`config.mk`:
```
export PLATFORM = ihp-sg13g2
export DESIGN_NAME = arbitro_codificador_funcionalidade
export DESIGN_NICKNAME = d
export VERILOG_FILES = /design/src/rtl/funcionalidade_pkg.sv /design/src/rtl/seletor_round_robin.sv /design/src/rtl/arbitro_codificador_funcionalidade.sv
export SDC_FILE = /design/constraint.sdc
export NUM_CORES = 1
export LEC_CHECK = 0
export BUFFER_PORTS_ARGS = -buffer_cell sg13g2_buf_2
export CAP_MARGIN = 20
export CORE_MARGIN = 22
export CORE_UTILIZATION = 63
export CTS_CLUSTER_SIZE = 7
export DETAILED_ROUTE_END_ITERATION = 8
export HOLD_SLACK_MARGIN = 0.1
export PLACE_DENSITY = 0.87
export SLEW_MARGIN = 20
export SYNTH_ARGS = -nofsm -noshare
export SYNTH_HDL_FRONTEND = slang
export SYNTH_HIERARCHICAL = 1
export SYNTH_SLANG_ARGS = --single-unit
```
`constraint.sdc`:
```
create_clock -name clk -period 3.3 [get_ports clk]
set_clock_uncertainty 0.1 [all_clocks]
set_input_delay 0.33 -clock clk [delete_from_list [all_inputs] [get_ports clk]]
set_output_delay 0.33 -clock clk [all_outputs]
set_load 0.05 [all_outputs]
```
`src/rtl/funcionalidade_pkg.sv`:
```
// Shared encodings and constants for the function-code arbiter.
package funcionalidade_pkg;

    localparam int N_REQ = 7;
    localparam int CF_W  = 3;

    typedef enum logic [1:0] {
        S_IDLE  = 2'd0,
        S_GRANT = 2'd1,
        S_WAIT  = 2'd2,
        S_REL   = 2'd3
    } state_t;

    localparam logic [CF_W-1:0] CF_NONE = 3'd0;

    // Round-robin pointer step with wrap from the last requester back to A.
    function automatic logic [CF_W-1:0] wrap_inc(input logic [CF_W-1:0] v);
        return (v == CF_W'(N_REQ - 1)) ? '0 : v + 1'b1;
    endfunction

endpackage

```
`src/rtl/seletor_round_robin.sv`:
```
// Combinational round-robin pick: first set request at or above ptr, wrapping past G to A.
module seletor_round_robin
    import funcionalidade_pkg::*;
(
    input  logic [N_REQ-1:0] req,
    input  logic [CF_W-1:0]  ptr,
    output logic             hit,
    output logic [CF_W-1:0]  idx
);

    logic [2*N_REQ-1:0] dbl;
    logic [N_REQ-1:0]   rot;
    logic [CF_W-1:0]    off;
    logic [CF_W:0]      sum;

    always_comb begin
        dbl = {req, req};
        // Rotate so that bit 0 of rot is requester ptr; ptr is always below N_REQ.
        rot = N_REQ'(dbl >> ptr);
        hit = |req;
        off = '0;
        for (int i = N_REQ - 1; i >= 0; i--) begin
            if (rot[i]) off = CF_W'(i);
        end
        sum = {1'b0, ptr} + {1'b0, off};
        idx = (sum >= (CF_W+1)'(N_REQ)) ? CF_W'(sum - (CF_W+1)'(N_REQ)) : sum[CF_W-1:0];
    end

endmodule

```
`src/rtl/arbitro_codificador_funcionalidade.sv`:
```
// Round-robin arbiter sharing the 3-bit function code between requesters A..G.
// Optional forced-release timeout is compiled in with ARB_TIMEOUT_EN.
//
// state   | meaning
// S_IDLE  | no grant; scanning req from ptr
// S_GRANT | one cycle; code and start pulse are registered out
// S_WAIT  | code held until done (or timeout when enabled)
// S_REL   | one cycle; code cleared, ptr advanced past granted requester
module arbitro_codificador_funcionalidade
    import funcionalidade_pkg::*;
#(
    parameter int HOLD_MAX = 15,
    parameter int TW       = 4
) (
    input  logic             clk,
    input  logic             rst,
    input  logic [N_REQ-1:0] req,
    input  logic             done,
    output logic [CF_W-1:0]  cf,
    output logic             cf_valid,
    output logic             start,
    output logic [N_REQ-1:0] grant,
    output logic             busy,
    output logic             timeout_err
);

    state_t          state, state_nxt;
    logic [CF_W-1:0] idx_q, ptr_q, sel_idx;
    logic            sel_hit;
    logic            timeout_hit;

    seletor_round_robin u_sel (
        .req (req),
        .ptr (ptr_q),
        .hit (sel_hit),
        .idx (sel_idx)
    );

`ifdef ARB_TIMEOUT_EN
    logic [TW-1:0] hold_cnt;

    // Counter holds the number of completed WAIT cycles, so HOLD_MAX-1 marks the last allowed one.
    assign timeout_hit = (state == S_WAIT) && !done && (hold_cnt == TW'(HOLD_MAX - 1));

    always_ff @(posedge clk) begin
        if (rst) begin
            hold_cnt    <= '0;
            timeout_err <= 1'b0;
        end else begin
            if (state == S_GRANT) hold_cnt <= '0;
            else if (state == S_WAIT) hold_cnt <= hold_cnt + 1'b1;
            if (timeout_hit) timeout_err <= 1'b1;
        end
    end
`else
    assign timeout_hit = 1'b0;
    assign timeout_err = 1'b0;
`endif

    always_comb begin
        state_nxt = state;
        case (state)
            S_IDLE:  if (sel_hit) state_nxt = S_GRANT;
            S_GRANT: state_nxt = S_WAIT;
            S_WAIT:  if (done || timeout_hit) state_nxt = S_REL;
            S_REL:   state_nxt = S_IDLE;
            default: state_nxt = S_IDLE;
        endcase
    end

    // Outputs are registered from the current state, so they trail the state by one cycle.
    always_ff @(posedge clk) begin
        if (rst) begin
            state    <= S_IDLE;
            idx_q    <= '0;
            ptr_q    <= '0;
            cf       <= CF_NONE;
            cf_valid <= 1'b0;
            start    <= 1'b0;
            grant    <= '0;
            busy     <= 1'b0;
        end else begin
            state <= state_nxt;
            if (state == S_IDLE && sel_hit) idx_q <= sel_idx;
            if (state == S_REL) ptr_q <= wrap_inc(idx_q);
            start    <= (state == S_GRANT);
            cf_valid <= (state == S_GRANT) || (state == S_WAIT);
            cf       <= ((state == S_GRANT) || (state == S_WAIT)) ? idx_q + 1'b1 : CF_NONE;
            grant    <= ((state == S_GRANT) || (state == S_WAIT)) ? N_REQ'(1) << idx_q : '0;
            busy     <= (state != S_IDLE);
        end
    end

endmodule

```
==> parameters.txt, run 1 <==
Parameter                              Value

Finish
  Final core occ ... 70.20%
  Share of cells above drive strength 1 ... between 10% and 20%
  Number of nets in the layout ... roughly 240
  Number of standard cells in the final layout excluding fillers ... ~230
  Number of antenna repair diodes ... 0
  P&R area growth vs syn ... 9.052%

CTS
  Insertion delay of the later-clocked pin in the worst-skew pair ... approximately 190 ps
  Hold buffer count at cts ... 0
  Number of buffers added by the clock tree synthesis step ... 5
  TritonCTS sink count ... 21
  Maximum number of buffers from clock root to sink ... 2
  TritonCTS clock tree ... done
  Number of gates resized after cts ... 0
  Number of buffers inserted by post-CTS setup repair ... 0
  Clock transition at path regs ... about 70 ps
  Clk Tree Root Cell ... buf_2
  Maximum level of the CTS H-tree ... 2

Floorplanning
  Starting density of the core ... between 60% and 70%
  Top-level I/O count ... 24
  Die X-Extent ... 113.1 um
  Core Footprint ... about 4700 sq um
  Tapcells inserted ... 0
  Vertical extent of the die ... between 100 and 150 um
  DIE AREA ... 12790 sq um
  Core Rows ... 18

Drt
  Number of DRC violations after detailed-routing iteration 0 ... between 100 and 150
  Wire length on Metal2 ... between 2000 and 3000 um
  Length of routed Metal3 wiring ... 2182 um
  Remaining antenna violation count ... 0
  Via count ... between 1000 and 1500
  Router iterations before antenna repair ... 4
  Number of design rule violations left after detail routing ... 0
  Via count normalized by instance count ... 6.069
  Routed wirelength normalized by instance count ... 22.80 um
  WL Metal4 ... 123 um
  Final Routed Wirelength ... around 5300 um

Setup path
  Endpoint arrival time on the critical path ... 2470 ps
  Critical path required time ... between 3000 and 4000 ps
  Setup slack, reg-to-reg ... ~810 ps
  Critical register-to-register path endpoint ... idx_q[2]
  Register-to-Register Path Depth ... 12
  Startpoint of the worst-slack reg-to-reg timing path ... ptr_q[1]
  Crit. End Element ... flop
  Critical path launch point type ... flop
  Peak fanout along the critical path ... 8
  Setup Crit Path Kind ... reg -> reg

Status
  Status ... finished, final reports clean

Power
  Switching power share of the total ... between 20% and 30%
  Peak ir drop on the vdd network ... roughly 1.1 mV
  Switching component of the power ... 0.1931 mW
  Leak pwr ... around 100 nW
  Total design power ... approximately 0.70 mW
  Fraction of power consumed by sequential logic ... 56.5%
  Fraction of power consumed by the clock network ... 12.3%
  Share of power burned in combinational logic ... a little under a third
  Internal Dissipation ... just over 0.5 mW
  Power Dens Cells ... 214.0 nW/um^2

Global route
  Number of antenna violations at the first check in global routing ... 0
  GRT overflow ... 0
  Largest net degree at the start of global routing ... 9
  Number of global-route vias before repair ... approximately 1400
  Global-route wire length before repair ... between 8000 and 9000 um
  Global-route usage over all layers ... roughly 6%

Place
  Global placer's final weighted congestion ... 0.5343
  Placed Instances ... between 200 and 250
  Dpl hpwl ... about 4300 um
  Number of port buffers ... 22

Hold path
  Worst hold path class ... in -> reg
  Number of cells traversed by the worst hold path ... 2
  Launch instance of the worst min-delay path ... rst
  Worst Hold Endpoint ... state[0]

Timing
  Max-slew violation count ... 0
  Minimum period implied by the final worst setup slack ... roughly 2500 ps
  Count of final hold-check violations ... 0
  Setup violations, final ... 0
  RSZ-0062 raised after global routing ... false
  Highest clock rate ... around 400 MHz
  Transition time at the pin with the least slew margin ... 420.7 ps
  Rel. slew slack ... between 80% and 90%
  Pins over their fanout limit ... 0
  Sum Neg Setup Slack ... 0 ps
  Share of the cycle needed by the critical path after routing ... 75.60%

Yosys
  Main flop type after synthesis ... dfrbpq_1
  Sequential share of the synthesized area ... roughly a third
  Per-instance average area after synthesis ... between 15 and 20 sq um
  Yosys warns ... 4
  Gate Count Post-Synth ... about 180
  Number of register bits inferred by synthesis ... 21
  Synth Cell Area ... between 3000 and 4000 sq um
  Library cells used by synthesis ... 35

Run
  Maximum capacitance violations ... 0
metrics by stage:
| stage | hold WS (ps) | setup slack [ps] | area (sq um) |
|---|---|---|---|
| finish | 225.3 | 805.1 | 3279 |
| global route | 211.0 | 668.5 | 3279 |
| CTS | 210.7 | 843.7 | 3279 |
| detailed placement | 229.9 | 884.4 | 3217 |
| global placement | 228.8 | 1016 | 3217 |
| floorplan | 175.8 | 1486 | 3152 |
synth_stat cells (4+ instances only):
library cell  number  area (sq um)
dfrbpq_1          21          1029
nor2_1            20         145.2
mux2_1            14         254.0
inv_1             11         59.88
nand2_1           11         79.83
a21oi_1           10         90.72
nor2b_1            9         81.65
o21ai_1            9         81.65
mux4_1             8         304.8
a221oi_1           7         101.6
nor3_1             7         63.50
or2_1              7         63.50
nand2b_1           5         45.36
buf_4              4         58.06
registers in the layout, indices dropped and copies added, names as in the netlist:
register  cells
state         2
cf            3
grant         7
idx_q         3
busy          1
cf_valid      1
start         1
ptr_q         3
power by group through the flow:
stage | clock network (mW) | logic (mW) | registers (mW)
finish | 0.0863 | 0.219 | 0.396
global route | 0.0974 | 0.237 | 0.398
CTS | 0.0899 | 0.217 | 0.396
detailed placement | 0 | 0.216 | 0.403
global placement | 0 | 0.209 | 0.401
floorplan | 0 | 0.166 | 0.421
worst max-delay path by stage:
| stage | slack, ps | from | cells past startpoint | end |
|---|---|---|---|---|
| floorplan | 1490 | ptr_q[1] | 12 | idx_q[2] |
| finish | 810 | ptr_q[1] | 12 | idx_q[2] |
| detailed placement | 880 | ptr_q[1] | 12 | idx_q[2] |
| global route | 670 | ptr_q[1] | 12 | idx_q[2] |
| CTS | 840 | ptr_q[1] | 12 | idx_q[2] |
| global placement | 1020 | ptr_q[1] | 12 | idx_q[2] |
layout make-up:
type | instances | area [sq um]
sequential | 21 | 1029
fill | 241 | 1392
timing repair buffer | 32 | 272.2
inverter | 12 | 67.13
multi-input combinational | 137 | 1689
tie | 22 | 159.7
clock buffer | 5 | 45.36
clock inverter | 3 | 16.33
worst max-delay path, stage by stage (launching register included):
cell and delay [ps]:
dfrbpq_1 270, buf_1 250, buf_1 240, nand2b_1 130, and3_1 150, o21ai_1 140
a221oi_1 410, xnor2_1 200, a221oi_1 80, o21ai_1 120, nand3_1 90, nor2b_1 90
mux2_1 120
kinds of logic (layout without fill, tap and decap cells):
family | after synthesis | count (layout) | share of synthesized area, %
mux | 22 | 22 | 18.59
xor+xnor | 4 | 4 | 1.931
other cells | 2 | 22 | 0.4828
simple gates | 81 | 81 | 24.99
buf+inv | 24 | 52 | 9.113
compound gates | 30 | 30 | 10.68
flops | 21 | 21 | 34.22
routing by layer:
metal	GRT usage, %	up-vias	part of all wire (%)
Metal1	-	744	-
Metal5	0	-	0
Metal3	8.529	22	41
Metal2	16.02	642	56
Metal4	0.1158	0	2.3
cell usage in the layout, fill, tap and decap left out:
master,count
a21o_1,2
a21oi_1,10
a221oi_1,7
a22oi_1,2
and2_1,2
and3_1,2
and4_1,1
buf_1,10
buf_2,27
dfrbpq_1,21
inv_1,14
inv_2,1
mux2_1,14
mux4_1,8
nand2_1,11
nand2b_1,5
nand2b_2,2
nand3_1,2
nand3b_1,2
nand4_1,2
nor2_1,20
nor2b_1,9
nor3_1,7
nor3_2,3
nor4_1,3
o21ai_1,9
or2_1,7
or3_1,3
tiehi,21
tielo,1
xnor2_1,3
xor2_1,1
Power figures use the tool's default switching activity.
==> inputs of run 2 (changes only) <==
--- a/config.mk
+++ b/config.mk
@@ -8,11 +8,11 @@
 export BUFFER_PORTS_ARGS = -buffer_cell sg13g2_buf_2
 export CAP_MARGIN = 20
 export CORE_MARGIN = 22
-export CORE_UTILIZATION = 63
+export CORE_UTILIZATION = 59
 export CTS_CLUSTER_SIZE = 7
 export DETAILED_ROUTE_END_ITERATION = 8
 export HOLD_SLACK_MARGIN = 0.1
-export PLACE_DENSITY = 0.87
+export PLACE_DENSITY = 0.82
 export SLEW_MARGIN = 20
 export SYNTH_ARGS = -nofsm -noshare
 export SYNTH_HDL_FRONTEND = slang
==> constraint.sdc (replaced) <==
create_clock -name clk -period 2.6 [get_ports clk]
set_clock_uncertainty 0.1 [all_clocks]
set_input_delay 0.26 -clock clk [delete_from_list [all_inputs] [get_ports clk]]
set_output_delay 0.26 -clock clk [all_outputs]
set_load 0.05 [all_outputs]
==> parameters.txt, run 2 (synthesis gave the netlist of run 1 again) <==
Parameter                              Value

Timing
  Pins over their fanout limit ... 0 (unchanged)
  Worst Setup Slack, final ... 251.6 ps (was 805.1 ps)
  Setup violations, final ... 0 (unchanged)
  Sum Neg Setup Slack ... 0 ps (unchanged)
  Highest clock rate ... 425.8 MHz (was 400.8 MHz)
  Count of final hold-check violations ... 0 (unchanged)
  Rel. slew slack ... 82.20% (was 83.22%)
  Share of the cycle needed by the critical path after routing ... 90.32% (was 75.60%)
  Transition time at the pin with the least slew margin ... 446.4 ps (was 420.7 ps)
  Final-layout worst hold slack ... 162.0 ps (was 225.3 ps)
  RSZ-0062 raised after global routing ... false (unchanged)
  Minimum period implied by the final worst setup slack ... 2348 ps (was 2495 ps)
  Max-slew violation count ... 0 (unchanged)

Setup path
  CP max stage cell ... a221oi_1 (unchanged)
  Delay of the slowest cell on the worst path ... 310 ps (was 410 ps)
  Critical path required time ... 2570 ps (was 3280 ps)
  Crit. End Element ... flop (unchanged)
  Critical path launch point type ... flop (unchanged)
  Chain of cells forming the critical path ... buf_1, buf_1, mux4_1, nand2b_2, a21o_1, a221oi_1, xnor2_1, a221oi_1, o21ai_1, nand3_1, nor2b_1, mux2_1 (was buf_1, buf_1, nand2b_1, and3_1, o21ai_1, a221oi_1, xnor2_1, a221oi_1, o21ai_1, nand3_1, nor2b_1, mux2_1)
  Endpoint arrival time on the critical path ... 2320 ps (was 2470 ps)
  Peak fanout along the critical path ... 8 (unchanged)
  Setup Crit Path Kind ... reg -> reg (unchanged)

Place
  Placed Instances ... 226 (was 224)
  Placed standard-cell area ... 3231 sq um (was 3217 sq um)
  Minimum setup slack after placement ... 279.1 ps (was 884.4 ps)
  Dpl hpwl ... 4306 um (was 4255 um)
  Number of port buffers ... 22 (unchanged)
  Global placer's final weighted congestion ... 0.5154 (was 0.5343)

Floorplanning
  Core Rows ... 18 (unchanged)
  Tapcells inserted ... 0 (unchanged)
  Die X-Extent ... 115.4 um (was 113.1 um)
  Starting density of the core ... 62.20% (was 64.37%)
  Top-level I/O count ... 24 (unchanged)
  Core Footprint ... 4834 sq um (was 4670 sq um)
  DIE AREA ... 13310 sq um (was 12790 sq um)
  Vertical extent of the die ... 115.4 um (was 113.1 um)

Finish
  Max FFs per register ... 7 (unchanged)
  Most common cell after layout, fill and taps aside ... buf_2 (unchanged)
  Number of antenna repair diodes ... 0 (unchanged)
  P&R area growth vs syn ... 10.44% (was 9.052%)
  Highest-count cells in the layout ignoring fill and taps ... buf_2, dfrbpq_1, tiehi (unchanged)
  Top reg by flops ... grant (unchanged)
  Final core occ ... 68.69% (was 70.20%)
  Number of nets in the layout ... 243 (was 241)
  Number of standard cells in the final layout excluding fillers ... 234 (was 232)
  Post-route design area ... 3320 sq um (was 3279 sq um)
  Share of cells above drive strength 1 ... 14.10% (was 14.22%)

Drt
  Final Routed Wirelength ... 5269 um (was 5290 um)
  Routed wirelength normalized by instance count ... 22.52 um (was 22.80 um)
  Number of DRC violations after detailed-routing iteration 0 ... 175 (was 105)
  Via count ... 1471 (was 1408)
  Router iterations before antenna repair ... 4 (unchanged)
  Remaining antenna violation count ... 0 (unchanged)
  Via count normalized by instance count ... 6.286 (was 6.069)
  Number of design rule violations left after detail routing ... 0 (unchanged)

Hold path
  Worst hold path class ... in -> reg (unchanged)

CTS
  Maximum level of the CTS H-tree ... 2 (unchanged)
  Hold buffer count at cts ... 0 (unchanged)
  Insertion delay of the later-clocked pin in the worst-skew pair ... 190 ps (about the same)
  Clk Tree Root Cell ... buf_4 (was buf_2)
  TritonCTS clock tree ... done (unchanged)
  Number of gates resized after cts ... 0 (unchanged)
  TritonCTS sink count ... 21 (unchanged)
  Number of buffers inserted by post-CTS setup repair ... 0 (unchanged)
  Maximum number of buffers from clock root to sink ... 2 (unchanged)
  Clock transition at path regs ... 40 ps (was 70 ps)
  Number of buffers added by the clock tree synthesis step ... 5 (unchanged)

Power
  Power Dens Cells ... 278.4 nW/um^2 (was 214.0 nW/um^2)
  Total design power ... 0.9245 mW (was 0.7017 mW)
  Peak ir drop on the vdd network ... 1.308 mV (was 1.095 mV)
  Leak pwr ... 109.9 nW (was 98.99 nW)

Global route
  Number of antenna violations at the first check in global routing ... 0 (unchanged)
  Global-route wire length before repair ... 8553 um (was 8503 um)
  Number of global-route vias before repair ... 1358 (was 1417)
  Global-route usage over all layers ... 5.581% (was 5.909%)
  Largest net degree at the start of global routing ... 9 (unchanged)
  GRT overflow ... 0 (unchanged)

Status
  Status ... finished, final reports clean (unchanged)

Run
  Maximum capacitance violations ... 0 (unchanged)
==> run 2: cell count changes in the layout (fill, tap and decap cells not counted) <==
cell   previous run  this run
buf_4             0         5
buf_1            10        12
buf_2            27        22
==> run 2: worst paths after layout <==
kind | startpoint | to | slack (ps) | cells past startpoint
setup reg to reg | ptr_q[1] | idx_q[2] | 250 | 12
hold / removal | done | state[0] | 160 | 3
setup / recovery | ptr_q[1] | idx_q[2] | 250 | 12
hold reg to reg | state[0] | state[0] | 250 | 1
==> run 2: power breakdown <==
part	switching, mW	internal (mW)	total [mW]
clock	0.0683	0.0742	0.143
combinational	0.151	0.123	0.274
sequential	0.0244	0.484	0.508
total	0.243	0.681	0.925
==> run 2: layout make-up <==
class                      instances  area, sq um
clock inverter                     3        16.33
tie                               22        159.7
timing repair buffer              34        286.7
fill                             245         1513
clock buffer                       5        72.58
sequential                        21         1029
inverter                          12        67.13
multi-input combinational        137         1689
==> run 2: critical path, delay by kind of cell (launching register included) <==
| kind | cells | cell delay, ps |
|---|---|---|
| AOI/OAI and AO/OA | 4 | 650 |
| buffers and inverters | 2 | 430 |
| and+or+nand+nor | 3 | 300 |
| muxes | 2 | 290 |
| DFF | 1 | 260 |
| xor gates and xnor gates | 1 | 200 |
==> run 2: routing by layer <==
layer	vias to the layer above	routed length (um)	global-route usage (%)
Metal5	-	0	0
Metal4	0	454	0
Metal3	73	1974	7.265
Metal2	647	2840	16.25
Metal1	751	-	-
==> inputs of run 3 (changes only) <==
--- a/config.mk
+++ b/config.mk
@@ -12,6 +12,7 @@
 export CTS_CLUSTER_SIZE = 7
 export DETAILED_ROUTE_END_ITERATION = 8
 export HOLD_SLACK_MARGIN = 0.1
+export MAX_ROUTING_LAYER = Metal4
 export PLACE_DENSITY = 0.82
 export SLEW_MARGIN = 20
 export SYNTH_ARGS = -nofsm -noshare
==> parameters.txt, run 3 (synthesis gave the netlist of run 1 again) <==
Parameter                              Value

Status
  Status ... finished, final reports clean (unchanged)

Setup path
  Launch point of the worst path ... ptr_q[1] (unchanged)
  Critical path launch point type ... flop (unchanged)
  Critical path destination ... idx_q[2] (unchanged)
  Critical register-to-register path endpoint ... idx_q[2] (unchanged)
  Setup slack, reg-to-reg ... 260 ps (was 250 ps)
  Crit. End Element ... flop (unchanged)
  Register-to-Register Path Depth ... 12 (unchanged)
  Startpoint of the worst-slack reg-to-reg timing path ... ptr_q[1] (unchanged)
  Critical path required time ... 2570 ps (about the same)
  Setup Crit Path Kind ... reg -> reg (unchanged)
  Endpoint arrival time on the critical path ... 2320 ps (about the same)
  Peak fanout along the critical path ... 8 (unchanged)

Hold path
  Worst hold path class ... in -> reg (unchanged)

Finish
  Number of nets in the layout ... 243 (unchanged)
  Most common cell after layout, fill and taps aside ... buf_2 (unchanged)
  Area of the multi-input gates ... 1689 sq um (unchanged)
  Final core occ ... 68.69% (unchanged)
  Number of antenna repair diodes ... 0 (unchanged)
  Top reg by flops ... grant (unchanged)
  Number of inserted filler cells in the final layout ... 245 (unchanged)
  Share of cells above drive strength 1 ... 14.10% (unchanged)
  P&R area growth vs syn ... 10.44% (unchanged)
  Sequential cell area ... 1029 sq um (unchanged)
  Highest-count cells in the layout ignoring fill and taps ... buf_2, dfrbpq_1, tiehi (unchanged)
  Max FFs per register ... 7 (unchanged)

Power
  Internal Dissipation ... 0.6811 mW (about the same)
  Share of power burned in combinational logic ... 29.6% (about the same)
  Leak pwr ... 109.9 nW (unchanged)
  Total design power ... 0.9254 mW (was 0.9245 mW)
  Power Dens Cells ... 278.7 nW/um^2 (was 278.4 nW/um^2)
  Switching component of the power ... 0.2442 mW (was 0.2434 mW)
  Peak ir drop on the vdd network ... 1.309 mV (was 1.308 mV)
  Fraction of power consumed by sequential logic ... 54.9% (was 55.0%)
  Switching power share of the total ... 26.39% (was 26.32%)
  Fraction of power consumed by the clock network ... 15.5% (was 15.4%)

Timing
  Highest clock rate ... 426.8 MHz (was 425.8 MHz)
  RSZ-0062 raised after global routing ... false (unchanged)
  Max-slew violation count ... 0 (unchanged)
  Setup violations, final ... 0 (unchanged)
  Count of final hold-check violations ... 0 (unchanged)
  Minimum period implied by the final worst setup slack ... 2343 ps (was 2348 ps)
  Sum Neg Setup Slack ... 0 ps (unchanged)
  Rel. slew slack ... 82.28% (was 82.20%)
  Share of the cycle needed by the critical path after routing ... 90.11% (was 90.32%)
  Pins over their fanout limit ... 0 (unchanged)
  Transition time at the pin with the least slew margin ... 444.2 ps (was 446.4 ps)

Global route
  GRT overflow ... 0 (unchanged)
  Largest net degree at the start of global routing ... 9 (unchanged)
  Number of global-route vias before repair ... 1357 (was 1358)
  Global-route wire length before repair ... 8575 um (was 8553 um)
  Number of antenna violations at the first check in global routing ... 0 (unchanged)
  Global-route usage over all layers ... 7.769% (was 5.581%)

Drt
  Wire length on Metal2 ... 2871 um (was 2840 um)
  Router iterations before antenna repair ... 4 (unchanged)
  Via count normalized by instance count ... 6.252 (was 6.286)
  Length of routed Metal3 wiring ... 1954 um (was 1974 um)
  WL Metal4 ... 449 um (was 454 um)
  Via count ... 1463 (was 1471)
  Number of design rule violations left after detail routing ... 0 (unchanged)
  Remaining antenna violation count ... 0 (unchanged)
  Number of DRC violations after detailed-routing iteration 0 ... 132 (was 175)
  Routed wirelength normalized by instance count ... 22.54 um (was 22.52 um)
  Final Routed Wirelength ... 5275 um (was 5269 um)

Run
  Maximum capacitance violations ... 0 (unchanged)

CTS
  Maximum level of the CTS H-tree ... 2 (unchanged)
  Number of gates resized after cts ... 0 (unchanged)
  Clk Tree Root Cell ... buf_4 (unchanged)
  Number of buffers inserted by post-CTS setup repair ... 0 (unchanged)
  TritonCTS sink count ... 21 (unchanged)
  TritonCTS clock tree ... done (unchanged)
  Hold buffer count at cts ... 0 (unchanged)
  Insertion delay of the later-clocked pin in the worst-skew pair ... 190 ps (about the same)
  Clock transition at path regs ... 40 ps (about the same)
  Number of buffers added by the clock tree synthesis step ... 5 (unchanged)
  Maximum number of buffers from clock root to sink ... 2 (unchanged)

Place
  Global placer's final weighted congestion ... 0.6377 (was 0.5154)
  Number of port buffers ... 22 (unchanged)
  Dpl hpwl ... 4306 um (unchanged)

Floorplanning
  Starting density of the core ... 62.20% (unchanged)
  Top-level I/O count ... 24 (unchanged)
  Tapcells inserted ... 0 (unchanged)
  DIE AREA ... 13310 sq um (unchanged)
  Die X-Extent ... 115.4 um (unchanged)
  Core Footprint ... 4834 sq um (unchanged)
  Core Rows ... 18 (unchanged)
  Vertical extent of the die ... 115.4 um (unchanged)
[run 3: cell counts in the layout (fill, tap and decap cells not counted)]
No cell type changed its count.
[run 3: worst min-delay path by stage]
stage	startpoint	end	slack, ps	cells past startpoint
final	done	state[0]	160	3
after global routing	done	state[0]	150	3
after CTS	done	state[0]	160	3
after detailed placement	state[0]	state[0]	240	1
after global placement	state[0]	state[0]	230	1
after floorplan	ptr_q[0]	ptr_q[0]	180	2
[run 3: worst max-delay path, cell delays in order, from the launching register on]
cell and delay [ps]:
dfrbpq_1 260, buf_1 240, buf_1 190, mux4_1 180, nand2b_2 140, a21o_1 160, a221oi_1 310, xnor2_1 200
a221oi_1 70, o21ai_1 110, nand3_1 80, nor2b_1 80, mux2_1 110
[run 3: power groups by stage]
stage | logic, mW | clock network (mW) | registers [mW]
global placement | 0.263 | 0 | 0.512
global route | 0.299 | 0.162 | 0.510
floorplan | 0.211 | 0 | 0.535
finish | 0.274 | 0.143 | 0.508
detailed placement | 0.272 | 0 | 0.513
CTS | 0.273 | 0.148 | 0.508
[run 3: layout make-up]
cell class	instances	share of cell area [%]
clock inverter	3	0.4918
inverter	12	2.022
timing repair buffer	34	8.634
sequential	21	30.98
multi-input combinational	137	50.87
clock buffer	5	2.186
tie	22	4.809
[run 3: metrics by stage]
stage,cell area [sq um],hold WS (ps),setup WS (ps),std cells
floorplan,3152,175.8,786.4,204
global placement,3231,232.9,441.7,226
detailed placement,3231,240.5,279.1,226
CTS,3320,155.8,274.4,234
global route,3320,154.7,51.91,234
finish,3320,160.7,257.2,234
[run 3: per-layer routing]
metal	vias up	part of all wire [%]	track usage (%)
Metal1	752	-	-
Metal2	637	54	16.21
Metal3	74	37	7.265
Metal4	0	8.5	0
Metal5	-	0	-
